$ cat src/rtl/axi4_mix_pkg.sv
// Shared definitions for the AXI4 write interconnect control plane and datapath:
// AW FSM states, round-robin pick helper and BID index field placement.
package axi4_mix_pkg;

  typedef enum logic [0:0] {
    IDLE  = 1'b0,
    ISSUE = 1'b1
  } aw_state_e;

  // The slaver index sits at BID[BID_IDX_LSB +: NSIZE]; lower bits carry the slaver's own ID.
  localparam int BID_IDX_LSB = 4;

  // First set bit of valid at or after ptr, wrapping within num ports (num <= 16).
  function automatic logic [3:0] rr_pick(input logic [15:0] valid, input logic [3:0] ptr,
                                         input int num);
    logic [3:0] pick;
    logic       found;
    int         idx;
    pick  = 4'd0;
    found = 1'b0;
    for (int i = 0; i < 16; i++) begin
      idx = (int'(ptr) + i) % num;
      if ((i < num) && !found && valid[idx]) begin
        pick  = 4'(idx);
        found = 1'b1;
      end
    end
    return pick;
  endfunction

endpackage

$ cat src/rtl/axi4_route_fifo.sv
// In-order route queue: holds the slaver index of each granted AW burst until
// its W data completes. Head is read combinationally.
module axi4_route_fifo #(
  parameter int WIDTH = 3,
  parameter int DEPTH = 4
) (
  input  logic                     clk,
  input  logic                     rst_n,
  input  logic                     push,
  input  logic [WIDTH-1:0]         push_data,
  input  logic                     pop,
  output logic [WIDTH-1:0]         head,
  output logic [$clog2(DEPTH):0]   count,
  output logic                     full,
  output logic                     empty
);

  localparam int PW = $clog2(DEPTH);
  localparam int CW = PW + 1;

  logic [WIDTH-1:0] mem_r [DEPTH];
  logic [PW-1:0]    wr_ptr_r;
  logic [PW-1:0]    rd_ptr_r;
  logic [CW-1:0]    count_r;
  logic             push_ok_s;
  logic             pop_ok_s;

  assign push_ok_s = push && !full;
  assign pop_ok_s  = pop && !empty;
  assign full      = (count_r == CW'(DEPTH));
  assign empty     = (count_r == {CW{1'b0}});
  assign count     = count_r;
  assign head      = mem_r[rd_ptr_r];

  // Storage, pointers and occupancy; DEPTH is a power of two so pointers wrap naturally.
  always_ff @(posedge clk) begin
    if (!rst_n) begin
      wr_ptr_r <= {PW{1'b0}};
      rd_ptr_r <= {PW{1'b0}};
      count_r  <= {CW{1'b0}};
      for (int i = 0; i < DEPTH; i++) begin
        mem_r[i] <= {WIDTH{1'b0}};
      end
    end else begin
      if (push_ok_s) begin
        mem_r[wr_ptr_r] <= push_data;
        wr_ptr_r        <= wr_ptr_r + PW'(1);
      end
      if (pop_ok_s) begin
        rd_ptr_r <= rd_ptr_r + PW'(1);
      end
      case ({push_ok_s, pop_ok_s})
        2'b10:   count_r <= count_r + CW'(1);
        2'b01:   count_r <= count_r - CW'(1);
        default: count_r <= count_r;
      endcase
    end
  end

endmodule

$ cat src/rtl/axi4_wr_mix_scheduler.sv
// Control plane for the NUM-to-1 AXI4 write interconnect: round-robin AW grant,
// in-order W steering from the route queue, and BID-indexed B return.
module axi4_wr_mix_scheduler
  import axi4_mix_pkg::*;
#(
  parameter  int NUM   = 8,
  parameter  int DEPTH = 4,
  localparam int NSIZE = $clog2(NUM)
) (
  input  logic             axi_aclk,
  input  logic             axi_aresetn,
  input  logic [NUM-1:0]   s_aw_valid,
  output logic [NUM-1:0]   s_aw_ready,
  output logic             m_aw_valid,
  input  logic             m_aw_ready,
  output logic [NSIZE-1:0] aw_sel,
  input  logic [NUM-1:0]   s_w_valid,
  output logic [NUM-1:0]   s_w_ready,
  output logic             m_w_valid,
  input  logic             m_w_ready,
  input  logic             m_w_last,
  output logic [NSIZE-1:0] w_sel,
  input  logic             m_b_valid,
  output logic             m_b_ready,
  input  logic [NSIZE-1:0] b_idx,
  output logic [NUM-1:0]   s_b_valid,
  input  logic [NUM-1:0]   s_b_ready,
  output logic             b_err
);

  aw_state_e              state_r;
  aw_state_e              state_nxt;
  logic [NSIZE-1:0]       grant_r;
  logic [NSIZE-1:0]       grant_nxt;
  logic [NSIZE-1:0]       rr_ptr_r;
  logic [NSIZE-1:0]       rr_ptr_nxt;
  logic [3:0]             pick_s;
  logic                   q_push_s;
  logic                   q_pop_s;
  logic [NSIZE-1:0]       q_head_s;
  logic [$clog2(DEPTH):0] q_count_s;
  logic                   q_full_s;
  logic                   q_empty_s;
  logic                   b_idx_ok_s;
  logic                   b_err_r;

  assign pick_s     = rr_pick(16'(s_aw_valid), 4'(rr_ptr_r), NUM);
  assign aw_sel     = grant_r;
  assign q_push_s   = m_aw_valid && m_aw_ready && !q_full_s;
  assign q_pop_s    = m_w_valid && m_w_ready && m_w_last;
  assign b_idx_ok_s = (int'(b_idx) < NUM);
  assign b_err      = b_err_r;

  // AW FSM state, locked grant and round-robin pointer.
  always_ff @(posedge axi_aclk) begin
    if (!axi_aresetn) begin
      state_r  <= IDLE;
      grant_r  <= {NSIZE{1'b0}};
      rr_ptr_r <= {NSIZE{1'b0}};
    end else begin
      state_r  <= state_nxt;
      grant_r  <= grant_nxt;
      rr_ptr_r <= rr_ptr_nxt;
    end
  end

  // AW next-state and handshake steering; the grant stays fixed for the whole ISSUE phase.
  always_comb begin
    state_nxt  = state_r;
    grant_nxt  = grant_r;
    rr_ptr_nxt = rr_ptr_r;
    m_aw_valid = 1'b0;
    s_aw_ready = {NUM{1'b0}};
    case (state_r)
      IDLE: begin
        if ((|s_aw_valid) && (int'(q_count_s) < DEPTH)) begin
          grant_nxt = pick_s[NSIZE-1:0];
          state_nxt = ISSUE;
        end else begin
          state_nxt = IDLE;
        end
      end
      ISSUE: begin
        m_aw_valid          = 1'b1;
        s_aw_ready[grant_r] = m_aw_ready;
        if (m_aw_ready) begin
          rr_ptr_nxt = (int'(grant_r) == NUM - 1) ? {NSIZE{1'b0}} : grant_r + NSIZE'(1);
          state_nxt  = IDLE;
        end else begin
          state_nxt  = ISSUE;
        end
      end
      default: begin
        state_nxt = IDLE;
      end
    endcase
  end

  axi4_route_fifo #(
    .WIDTH (NSIZE),
    .DEPTH (DEPTH)
  ) u_route_fifo (
    .clk       (axi_aclk),
    .rst_n     (axi_aresetn),
    .push      (q_push_s),
    .push_data (grant_r),
    .pop       (q_pop_s),
    .head      (q_head_s),
    .count     (q_count_s),
    .full      (q_full_s),
    .empty     (q_empty_s)
  );

  // W steering from the queue head; an empty queue stalls every slaver.
  always_comb begin
    w_sel     = {NSIZE{1'b0}};
    m_w_valid = 1'b0;
    s_w_ready = {NUM{1'b0}};
    if (!q_empty_s) begin
      w_sel               = q_head_s;
      m_w_valid           = s_w_valid[q_head_s];
      s_w_ready[q_head_s] = m_w_ready;
    end else begin
      w_sel     = {NSIZE{1'b0}};
      m_w_valid = 1'b0;
    end
  end

  // B return by BID index; out-of-range indices are accepted and dropped.
  always_comb begin
    s_b_valid = {NUM{1'b0}};
    m_b_ready = 1'b1;
    if (b_idx_ok_s) begin
      s_b_valid[b_idx] = m_b_valid;
      m_b_ready        = s_b_ready[b_idx];
    end else begin
      m_b_ready = 1'b1;
    end
  end

  // One-cycle flag per sunk B response.
  always_ff @(posedge axi_aclk) begin
    if (!axi_aresetn) begin
      b_err_r <= 1'b0;
    end else begin
      b_err_r <= m_b_valid && !b_idx_ok_s;
    end
  end

endmodule

$ cat config.mk
export PLATFORM = ihp-sg13g2
export DESIGN_NAME = axi4_wr_mix_scheduler
export DESIGN_NICKNAME = d
export VERILOG_FILES = /design/src/rtl/axi4_mix_pkg.sv /design/src/rtl/axi4_route_fifo.sv /design/src/rtl/axi4_wr_mix_scheduler.sv
export SDC_FILE = /design/constraint.sdc
export NUM_CORES = 1
export LEC_CHECK = 0
export BUFFER_PORTS_ARGS = -buffer_cell sg13g2_buf_2
export CAP_MARGIN = 20
export CORE_ASPECT_RATIO = 0.75
export CORE_UTILIZATION = 45
export DETAILED_ROUTE_END_ITERATION = 12
export GPL_ROUTABILITY_DRIVEN = 0
export PLACE_DENSITY = 0.77
export SLEW_MARGIN = 20
export SYNTH_ARGS = -nofsm -noshare
export SYNTH_HDL_FRONTEND = slang
export SYNTH_SLANG_ARGS = --single-unit
$ cat constraint.sdc
create_clock -name axi_aclk -period 3 [get_ports axi_aclk]
set_input_delay 0.15 -clock axi_aclk [delete_from_list [all_inputs] [get_ports axi_aclk]]
set_output_delay 0.15 -clock axi_aclk [all_outputs]
set_load 0.01 [all_outputs]
# Word-level counts from Yosys, hierarchy flattened
# Memories as Yosys holds them, arrays and structs flattened. A register that Yosys moved wholly into a read port is not among the register bits.
# Cells that the tools add are included.
# word_totals
reg_bits	14
ram_bits	12
input_bits	33
output_inout_bits	34
elab_cells	155
mem_count	1
# op_classes
addsub	12
magnitude_cmp	15
eq_ne	4
n_mux	67
n_bitwise	11
reduce_logical	39
# memory_table
memory	depth	width	read_ports	rd_clocked_by_memory_dff	wr	line_no	source
u_route_fifo.mem_r	4	3	1	1	4	axi4_route_fifo.sv:21	logic [WIDTH-1:0] mem_r [DEPTH];
# op_table
cell	n
less-than comparator 4 x 6 -> 1 bit, second input constant	7
2-to-1 mux 1 bit	36
2-to-1 mux 3 bit	11
binary-select mux 1 bit (select 4 bit)	7
AND 8 bit	3
OR reduction 3 bit	8
logical AND 1 bit	17
2-to-1 mux 8 bit	2
adder 3 bit, second input constant	4
less-than comparator 3 x 4 -> 1 bit, second input constant	3
adder 3 x 1 -> 3 bit, second input constant	3
binary-select mux 1 bit (select 3 bit)	3
demux 1 bit (select 3 bit)	3
>= comparator 3 x 1 -> 1 bit, second input constant	3
zero test 1 bit	9
OR reduction 8 bit	1
AND 1 bit, first input constant	7
adder 3 x 2 -> 3 bit, second input constant	2
2-to-1 mux 2 bit	3
one-hot mux 3 bit (2 select lines)	1
less-than comparator 3 x 5 -> 1 bit, second input constant	1
adder 2 x 1 -> 2 bit, second input constant	2
AND reduction 2 bit	2
equality test 3 x 1 -> 1 bit, second input constant	1
other kinds (9)	9

# Longest topological paths before layout
# Gate-level depths: netlist of the first run.
# depth
depth_word	26
ltp_mapped	9
mapped_depth_nobuf	8

# By module
# A second synthesis of the first run with hierarchy kept.
# unflattened
hier_cells	313
hier_area_um2	4731.7
# by_module_without_submodules
mod	instances	cells_each	area_per_inst_um2	seq_area_each_um2
axi4_wr_mix_scheduler	1	207	2697.8	342.9
axi4_route_fifo	1	106	2033.9	1028.8

# Worst setup path after synthesis of the first run
# Ideal clock, no wire load.
# synth_path
path_kind	reg2reg
from	register with a tool-made name
to	register u_route_fifo.count_r[2] (netlist: u_route_fifo.count[2])
setup_time_ps	139
arrival_ps	1424
required_time_ps	2861
slack_ps	1437
stages_incl_launch_ff	9
n_path_buf	1
synth_period_minus_slack_ps	1563
path_cell_list	dfrbpq_1 > mux4_1 > mux2_1 > a221oi_1 > a21o_2 > or2_1 > buf_8 > nand4_1 > a221oi_1
# synth_rtl
item	line_no	source
to (signal assigned)	axi4_route_fifo.sv:40	count_r <= {CW{1'b0}};
to (signal assigned)	axi4_route_fifo.sv:53	2'b10: count_r <= count_r + CW'(1);
to (signal assigned)	axi4_route_fifo.sv:54	2'b01: count_r <= count_r - CW'(1);
to (decl)	axi4_route_fifo.sv:24	logic [CW-1:0] count_r;

# Worst setup path after layout of the first run
# layout_path
from	register rr_ptr_r[0]
to	register grant_r[1] (netlist: aw_sel[1])
# layout_between
elab_chain_cells	26
elab_cells_between_ends	73
cone_classes	add/sub: 7; mux: 38; bitwise: 7; reduce/logical: 21
# layout_lines
item	line_no	source
from (decl)	axi4_wr_mix_scheduler.sv:35	logic [NSIZE-1:0] rr_ptr_r;
from (signal assigned)	axi4_wr_mix_scheduler.sv:59	rr_ptr_r <= {NSIZE{1'b0}};
from (signal assigned)	axi4_wr_mix_scheduler.sv:63	rr_ptr_r <= rr_ptr_nxt;
adder 3 x 1 -> 3 bit	axi4_mix_pkg.sv:22	idx = (int'(ptr) + i) % num;
OR reduction 3 bit (no line)	--	
AND 1 bit (no line)	--	
binary-select mux 1 bit (select 4 bit)	axi4_mix_pkg.sv:23	if ((i < num) && !found && valid[idx]) begin
2-to-1 mux 1 bit (implied by the code) (2 in a row)	axi4_mix_pkg.sv:23	
logical AND 1 bit	axi4_mix_pkg.sv:23	
2-to-1 mux 1 bit	axi4_mix_pkg.sv:23	
zero test 1 bit	axi4_mix_pkg.sv:23	
[9 not listed]	--	
logical AND 1 bit	axi4_mix_pkg.sv:23	
2-to-1 mux 1 bit	axi4_mix_pkg.sv:23	
zero test 1 bit	axi4_mix_pkg.sv:23	
logical AND 1 bit	axi4_mix_pkg.sv:23	
2-to-1 mux 1 bit	axi4_mix_pkg.sv:23	
zero test 1 bit	axi4_mix_pkg.sv:23	
logical AND 1 bit	axi4_mix_pkg.sv:23	
2-to-1 mux 3 bit (*)	axi4_mix_pkg.sv:23	
to (signal assigned)	axi4_wr_mix_scheduler.sv:58	grant_r <= {NSIZE{1'b0}};
to (signal assigned)	axi4_wr_mix_scheduler.sv:62	grant_r <= grant_nxt;
to (decl)	axi4_wr_mix_scheduler.sv:33	logic [NSIZE-1:0] grant_r;
# Mark *: on every way between the ends. The rest lies on a longest branch, timed or not. The select of a mux whose other input is x is not followed.
# A chain may end at the register's enable or synchronous reset.

==> results of run 1 <==
-- routing by layer --
| metal | GRT usage [%] | wire (um) | up-vias |
|---|---|---|---|
| Metal3 | 11.5 | 4170 | 41 |
| Metal4 | 0 | 136 | 0 |
| Metal1 | - | - | 1252 |
| Metal2 | 17.8 | 5120 | 1040 |
| Metal5 | 0 | 0 | - |
-- final timing paths --
| check | start | endpoint | slack (ns) | depth (start not counted) |
|---|---|---|---|---|
| max | rr_ptr_r[0] | aw_sel[1] | 1.05 | 10 |
| min | axi_aresetn | u_route_fifo.count[1] | 0.15 | 2 |
| max reg2reg | rr_ptr_r[0] | aw_sel[1] | 1.05 | 10 |
| min reg2reg | u_route_fifo.wr_ptr_r[1] | u_route_fifo.wr_ptr_r[1] | 0.35 | 2 |
-- power by group through the flow --
stage | registers, W | clock network, W | logic, W
CTS | 0.000534 | 0.000140 | 0.000209
finish | 0.000534 | 0.000136 | 0.000210
global placement | 0.000541 | 0 | 0.000202
detailed placement | 0.000541 | 0 | 0.000208
floorplan | 0.000539 | 0 | 0.000145
global route | 0.000535 | 0.000151 | 0.000231
-- flip-flops by register name (all words and copies together), names as in the netlist, named ones only --
register	count
aw_sel	3
u_route_fifo.mem_r	12
state_r	1
rr_ptr_r	3
u_route_fifo.wr_ptr_r	2
u_route_fifo.count	3
u_route_fifo.rd_ptr_r	2
-- cells in the final DEF (no fill, tap or decap), types with 7 or more instances in the layout --
cell and n:
mux4_1 15, inv_1 19, mux2_1 18, dfrbpq_1 28, nand2b_1 7, o21ai_1 24
nor3_1 15, nor2b_1 9, nor2_1 36, nand2_1 26, a21oi_1 17, buf_1 16
tiehi 28, buf_2 65, and2_1 20
-- area by class of cell --
| type | instances | area share (%) |
|---|---|---|
| clock buffer | 5 | 1.39 |
| inverter | 19 | 1.98 |
| multi-input combinational | 235 | 52.8 |
| sequential | 28 | 26.3 |
| tie | 29 | 4.03 |
| timing repair buffer | 81 | 13.5 |
-- through the flow --
| stage | cell area, um^2 | instances | power (W) | hold slack (ns) |
|---|---|---|---|---|
| 2_1_floorplan | 4580 | 325 | 0.000684 | 0.241 |
| 3_3_place_gp | 5150 | 392 | 0.000743 | 0.308 |
| 3_5_place_dp | 5150 | 392 | 0.000749 | 0.323 |
| 4_1_cts | 5220 | 397 | 0.000882 | 0.149 |
| 5_1_grt | 5220 | 397 | 0.000918 | 0.157 |
| 6_report | 5220 | 397 | 0.000879 | 0.153 |
-- cells by family after synthesis --
logic type	Yosys count
simple gates	138
other cells	2
compound gates	54
mux	33
xor+xnor	10
flops	28
buf+inv	33
-- critical path, stage by stage (launching register included) --
cell and delay (ns):
dfrbpq_1 0.21, buf_1 0.15, buf_1 0.21, nand2_1 0.16, xor2_1 0.19, mux2_1 0.23, or3_1 0.19, nand2b_1 0.12
o21ai_1 0.16, nand3_1 0.11, a21oi_1 0.07
==> impl_metrics.tcl, run 1 <==
set metrics [dict create \
    dp_slack_ns 1.11 \
    ys_warn_count 1 \
    via_per_inst 5.88 \
    worstPathRequired_ns 3.07 \
    yosys-top-cells-count "nor2_1 (36), dfrbpq_1 (28), nand2_1 (26)" \
    clk_pin_slew_ns 0.05 \
    synth_cells 298 \
    p_comb_share_pct 23.9 \
    maxCapViolCount 0 \
    vias 2333 \
    seq_power_share_pct 60.7 \
    powerDensity_nw_per_um2 168 \
    crit_fanout 8 \
    clk_latency_ns 0.19 \
    yosys.area.top_type "dfrbpq_1" \
    multiInputGateArea_um2 2760 \
    cts-htree-levels 2 \
    hpwl_um 7840 \
    drv_slew 0 \
    crit_type "flip-flop to flip-flop" \
    root_buffer "buf_4" \
    tns_ns 0 \
    finalWorstSetupSlack_ns 1.05 \
    tightest_slew_ns 0.340 \
    cts_tree "done" \
    final-seq-area_um2 1370 \
    min_path_type "input port to flip-flop" \
    drcViolationCount 0 \
    gr-total-overflow 0 \
    synth-main-ff-cell "dfrbpq_1" \
    syn2layout_area_growth_pct 19.2 \
    placementRows 22 \
    period_share_pct 64.9 \
    antenna_found_initial 0 \
    nets 432 \
    synth-simple-area-share_pct 26.9 \
    status "finished clean" \
    diodes 0 \
    start_kind "flip-flop" \
    cts_setup_buffers 0 \
    wire_per_inst_um 23.7 \
    ys_seq_area_share_pct 31.3 \
    rsz0062_at_grt "no" \
    fmax_mhz 514 \
    drtIter0Drc 96 \
    io_pins 67 \
    clock_power_share_pct 15.4 \
    firstDrtPassIters 4 \
    drv_fanout 0 \
    die_width_um 149 \
    tap_cells 0 \
    grt_pass1_wl_um 15000 \
    grt_max_degree 9 \
    synth-xor-area-share_pct 3.31 \
    grt_pass1_vias 2407 \
    start_util_pct 46.5 \
    drive_gt1_share_pct 18.1 \
    synthMostInstantiatedCell "nor2_1" \
    max_slew_margin_pct 86.5 \
    timing.final.hold_violations 0 \
    die_area_um2 17900 \
    synth_compound_area_share_pct 12.3 \
    finalSetupViolCount 0 \
    synth.distinct_cells 32 \
    routed_wl_um 9430 \
    cts_hold_buffers 0 \
    cp-end-kind "flip-flop" \
    die_h_um 120 \
    synth_comb_area_leader "simple AND/OR/NAND/NOR gates" \
    synth_top_area_share_pct 31.3 \
    switchingPower_w 0.000197 \
    syn_area_um2 4380 \
    clockBufferDepth 2 \
    irDropWorstVdd_uv 2620 \
    synth_area_per_cell_um2 14.7 \
    nFillCells 553 \
    core_area_um2 9420 \
    numCtsBuffers 5 \
    swShare_pct 22.4 \
    p_int_w 0.000682 \
    yosys-top-cells-area "dfrbpq_1 (31%), mux4_1 (13%), mux2_1 (7.5%)" \
    grt_usage_pct 7.13 \
    synthMuxAreaShare_pct 20.5 \
    layout_min_cycle_time_ns 1.95 \
    clock_sinks 28 \
    skew_ns 0.00261 \
    p_leak_nw 282 \
    ant_nets 0 \
    synth_seq_cells 28 \
    fin_util_pct 55.5 \
    io_buffers 65 \
    cp.arrival_ns 2.02 \
    ctsResizeCount 0 \
]
Power figures use the tool's default switching activity.
==> inputs of run 2 (changes only) <==
--- a/config.mk
+++ b/config.mk
@@ -11,7 +11,7 @@
 export CORE_UTILIZATION = 45
 export DETAILED_ROUTE_END_ITERATION = 12
 export GPL_ROUTABILITY_DRIVEN = 0
-export PLACE_DENSITY = 0.77
+export PLACE_DENSITY = 0.8
 export SLEW_MARGIN = 20
 export SYNTH_ARGS = -nofsm -noshare
 export SYNTH_HDL_FRONTEND = slang
==> constraint.sdc (replaced) <==
create_clock -name axi_aclk -period 1.6 [get_ports axi_aclk]
set_input_delay 0.08 -clock axi_aclk [delete_from_list [all_inputs] [get_ports axi_aclk]]
set_output_delay 0.08 -clock axi_aclk [all_outputs]
set_load 0.01 [all_outputs]
==> impl_metrics.tcl, run 2 (synthesized netlist as in run 1, its figures left out) <==
set metrics [dict create \
    root_buffer "buf_4" \
    placementRows 22 \
    cts_tree "done" \
    start_kind "flip-flop" \
    drive_gt1_share_pct 21.6 \
    grt_pass1_vias 2472 \
    core_area_um2 9420 \
    cts-htree-levels 2 \
    maxCapViolCount 0 \
    grt_usage_pct 7.56 \
    io_pins 67 \
    p_leak_nw 270 \
    grt_use_metal3_pct 11.6 \
    path_buf_inv 0 \
    route.metal3.wl_um 4260 \
    p_int_w 0.00131 \
    dp_slack_ns -0.0394 \
    drv_slew 0 \
    hpwl_um 8290 \
    tightest_slew_ns 0.279 \
    final_common_cell "buf_2" \
    clock_sinks 28 \
    skew_ns 0.00289 \
    cp.arrival_ns 1.63 \
    tap_cells 0 \
    worstPathRequired_ns 1.67 \
    grt_pass1_wl_um 15800 \
    nets 461 \
    swShare_pct 23.0 \
    layout_min_cycle_time_ns 1.56 \
    grt_use_metal2_pct 19.6 \
    timing.final.hold_violations 0 \
    crit_start "rr_ptr_r[1]" \
    status "finished clean" \
    firstDrtPassIters 4 \
    crit_chain "or2_1 -> xor2_1 -> mux2_1 -> or4_1 -> a21oi_2 -> a221oi_1 -> a21o_1 -> a21oi_1" \
    crit_end "aw_sel[1]" \
    wire_per_inst_um 23.5 \
    io_buffers 65 \
    grtUsagemetal4_pct 0 \
    ant_nets 0 \
    powerDensity_nw_per_um2 307 \
    top_register "u_route_fifo.mem_r" \
    switchingPower_w 0.000391 \
    reg2reg_slack_ns 0.04 \
    cp_slowest_stage_delay_ns 0.25 \
    fin_util_pct 58.7 \
    grt_most_used_layer "Metal2" \
    drv_fanout 0 \
    finalSetupViolCount 0 \
    period_share_pct 97.5 \
    crit_type "flip-flop to flip-flop" \
    finalWorstSetupSlack_ns 0.0393 \
    min_path_type "input port to flip-flop" \
    tns_ns 0 \
    die_h_um 120 \
    finalPower_w 0.00170 \
    cp_slowest_cell "or4_1" \
    clk_latency_ns 0.19 \
    via_per_inst 5.85 \
    p_comb_share_pct 25.7 \
    die_area_um2 17900 \
    rsz0062_at_grt "yes" \
    cp_top_family "compound AO/OA/AOI/OAI gates" \
    crit_fanout 5 \
    r2r_cells 8 \
    seq_power_share_pct 59.1 \
    diodes 0 \
    antenna_found_initial 0 \
    fmax_mhz 641 \
    drcViolationCount 0 \
    start_util_pct 46.5 \
    cts_hold_buffers 0 \
    cp-end-kind "flip-flop" \
    clock_power_share_pct 15.1 \
    final_cell_mix "buf_2 (67), buf_1 (39), nor2_1 (34)" \
    die_width_um 149 \
    whs_ns 0.0670 \
    irDropWorstVdd_uv 7060 \
    vias 2490 \
    crit_cells 8 \
    max_slew_margin_pct 88.9 \
    r2r_end "aw_sel[1]" \
    grt_max_degree 9 \
    syn2layout_area_growth_pct 26.2 \
    largest_reg_flops 12 \
    drtIter0Drc 138 \
    routed_wl_um 10000 \
    wl_metal2_um 5320 \
    clockBufferDepth 2 \
    metal4_wirelength_um 405 \
    clk_pin_slew_ns 0.05 \
    numCtsBuffers 5 \
    timing.rr.start "rr_ptr_r[1]" \
    gr-total-overflow 0 \
]
## run 2: worst reg2reg max path, delay by kind of cell (launching register included)
| kind | cells | stage delay, ns |
|---|---|---|
| flip-flops | 1 | 0.24 |
| AND/OR/NAND/NOR | 2 | 0.38 |
| XOR/XNOR | 1 | 0.21 |
| multiplexers | 1 | 0.20 |
| AO/OA/AOI/OAI | 4 | 0.41 |
## run 2: final cells by class
cell class                      instances  area [um^2]
Multi-Input combinational cell        235         2790
Clock buffer                            5         72.6
Tie cell                               29          210
Sequential cell                        28         1380
Inverter                               19          107
Fill cell                             518         3890
Timing Repair Buffer                  110          967
## run 2: worst min-delay path by stage
stage                     start                     to  slack, ns  cells past startpoint
floorplan           axi_aresetn  u_route_fifo.count[2]       0.17                      2
global placement    axi_aresetn  u_route_fifo.count[0]       0.26                      2
detailed placement  axi_aresetn  u_route_fifo.count[0]       0.26                      2
CTS                 axi_aresetn  u_route_fifo.count[0]       0.06                      2
global route        axi_aresetn  u_route_fifo.count[1]       0.06                      2
finish              axi_aresetn  u_route_fifo.count[0]       0.07                      2
## run 2: per-layer routing
metal   part of all wire, %  up-vias
Metal1                    -     1306
Metal2                   53     1107
Metal3                   43       73
Metal4                  4.0        4
Metal5                 0.22        -
## run 2: power groups by stage
| stage | Sequential [W] | Combinational [W] | Clock, W |
|---|---|---|---|
| finish | 0.00100 | 0.000437 | 0.000257 |
| global route | 0.00101 | 0.000479 | 0.000284 |
| CTS | 0.00100 | 0.000410 | 0.000264 |
| detailed placement | 0.00102 | 0.000402 | 0 |
| global placement | 0.00101 | 0.000389 | 0 |
| floorplan | 0.00101 | 0.000271 | 0 |
## run 2: through the flow
stage	area [um^2]	instances
after floorplan	4580	325
after global placement	5270	407
after detailed placement	5270	407
after CTS	5380	414
after global routing	5530	426
final	5530	426
## run 2: timing repair
action / CTS / global route
setup buffers: 2 / 12
gates cloned: 0 / 0
gates resized for setup: 5 / 17
endpoints found under the setup margin: 1 / 10
pin swaps: 2 / 9
==> inputs of run 3 (changes only) <==
--- a/config.mk
+++ b/config.mk
@@ -7,7 +7,7 @@
 export LEC_CHECK = 0
 export BUFFER_PORTS_ARGS = -buffer_cell sg13g2_buf_2
 export CAP_MARGIN = 20
-export CORE_ASPECT_RATIO = 0.75
+export CORE_ASPECT_RATIO = 0.8
 export CORE_UTILIZATION = 45
 export DETAILED_ROUTE_END_ITERATION = 12
 export GPL_ROUTABILITY_DRIVEN = 0
==> impl_metrics.tcl, run 3 (synthesized netlist as in run 1, its figures left out) <==
set metrics [dict create \
    maxCapViolCount 0 \
    hold_path.startpoint "axi_aresetn" \
    via_per_inst 5.89 \
    cp_slowest_stage_delay_ns 0.27 \
    die_width_um 145 \
    cts_hold_buffers 0 \
    r2r_end "u_route_fifo.count[2]" \
    cp-end-kind "flip-flop" \
    wire_per_inst_um 23.3 \
    firstDrtPassIters 4 \
    whs_ns 0.0860 \
    gr-total-overflow 0 \
    r2r_cells 7 \
    start_util_pct 47.9 \
    drcViolationCount 0 \
    max_slew_margin_pct 85.5 \
    grt_pass1_vias 2445 \
    start_kind "flip-flop" \
    tap_cells 0 \
    metal4_wirelength_um 417 \
    cp_slowest_cell "mux4_1" \
    nets 468 \
    final_common_cell "buf_2" \
    placementRows 22 \
    grt_max_degree 9 \
    irDropWorstVdd_uv 2530 \
    root_buffer "buf_4" \
    timing.final.hold_violations 0 \
    grt_use_metal3_pct 12.3 \
    clockBufferDepth 2 \
    ant_nets 0 \
    worstPathRequired_ns 1.66 \
    powerDensity_nw_per_um2 307 \
    die_h_um 123 \
    routed_wl_um 10100 \
    grt_use_metal2_pct 17.8 \
    clk_latency_ns 0.20 \
    crit_type "flip-flop to flip-flop" \
    period_share_pct 95.6 \
    rsz0062_at_grt "yes" \
    status "finished clean" \
    largest_reg_flops 12 \
    finalSetupViolCount 0 \
    io_buffers 65 \
    io_pins 67 \
    wl_metal2_um 5030 \
    cp_common_cell "a221oi_1" \
    syn2layout_area_growth_pct 27.1 \
    skew_ns 0.00383 \
    grt_usage_pct 7.35 \
    top_register "u_route_fifo.mem_r" \
    p_leak_nw 248 \
    grt_most_used_layer "Metal2" \
    grt_pass1_wl_um 15500 \
    vias 2549 \
    core_area_um2 9140 \
    hold_end "u_route_fifo.mem_r[3][0]" \
    route.metal3.wl_um 4640 \
    cp_top_family "multiplexers" \
    numCtsBuffers 5 \
    crit_chain "mux4_1 -> mux2_1 -> a221oi_1 -> a21o_2 -> or2_2 -> nand4_1 -> a221oi_1" \
    drv_slew 0 \
    cts_tree "done" \
    clk_pin_slew_ns 0.05 \
    layout_min_cycle_time_ns 1.53 \
    clock_sinks 28 \
    min_path_type "input port to flip-flop" \
    die_area_um2 17900 \
    drive_gt1_share_pct 20.3 \
    tightest_slew_ns 0.364 \
    crit_fanout 5 \
    antenna_found_initial 0 \
    hold_depth 2 \
    final_cell_mix "buf_2 (68), buf_1 (46), nor2_1 (36)" \
    reg2reg_slack_ns 0.07 \
    cts-htree-levels 2 \
    path_buf_inv 0 \
    fmax_mhz 654 \
    drtIter0Drc 115 \
    cp.arrival_ns 1.59 \
    fin_util_pct 60.9 \
    grtUsagemetal4_pct 0 \
    diodes 0 \
    drv_fanout 0 \
    hpwl_um 8170 \
]
-- run 3: changes by cell type in the layout (fill, tap and decap cells not counted), moves of 2 or more --
cell    previous run  this run
inv_2              2         0
nor2_2             2         0
buf_1             39        46
inv_1             17        19
nor2_1            34        36
-- run 3: worst reg2reg max path, stage by stage, from the launching register on --
cell and delay [ns]:
dfrbpq_2 0.21, mux4_1 0.27, mux2_1 0.19, a221oi_1 0.13
a21o_2 0.15, or2_2 0.11, nand4_1 0.16, a221oi_1 0.18
-- run 3: power breakdown --
| part | internal (W) | switching, W | total (W) |
|---|---|---|---|
| clock network | 0.000116 | 0.000148 | 0.000264 |
| registers | 0.000980 | 0.0000236 | 0.00100 |
| logic | 0.000212 | 0.000228 | 0.000440 |
| total | 0.00131 | 0.000400 | 0.00171 |
-- run 3: final cells by class --
cell class / count / area (um^2)
tie: 29 / 210
timing repair buffer: 117 / 1010
multi-input combinational: 235 / 2790
clock buffer: 5 / 72.6
sequential: 28 / 1380
inverter: 19 / 103
fill: 502 / 3570
-- run 3: how the worst max path moves through the flow --
stage                start                     to  slack, ns  cells after the start
6_report         flip-flop  u_route_fifo.count[2]       0.07                      7
4_1_cts        rr_ptr_r[0]              aw_sel[2]      0.004                     10
2_1_floorplan    flip-flop  u_route_fifo.count[2]       0.04                      8
3_5_place_dp     flip-flop  u_route_fifo.count[2]      -0.07                      8
3_3_place_gp     flip-flop  u_route_fifo.count[2]       0.03                      7
5_1_grt          flip-flop  u_route_fifo.count[2]      -0.03                      8
-- run 3: through the flow --
stage	std cells	total power, W	cell area (um^2)	setup TNS [ns]	setup WS (ns)
2_1_floorplan	325	0.00128	4580	0	0.0374
6_report	433	0.00171	5570	0	0.0699
3_3_place_gp	418	0.00142	5360	0	0.0340
5_1_grt	433	0.00178	5570	-0.0705	-0.0304
3_5_place_dp	418	0.00143	5360	-0.122	-0.0696
4_1_cts	424	0.00169	5440	0	0.00401
-- run 3: timing repair --
item	in CTS	in global routing
setup buffers	1	9
resized for setup	2	13
pin swaps	1	12
setup endpoints to repair	6	9
-- run 3: per-layer routing --
layer   vias to the layer above  share of wire [%]
Metal5                        -                  0
Metal4                        0                4.1
Metal3                       71                 46
Metal2                     1158                 50
Metal1                     1320                  -
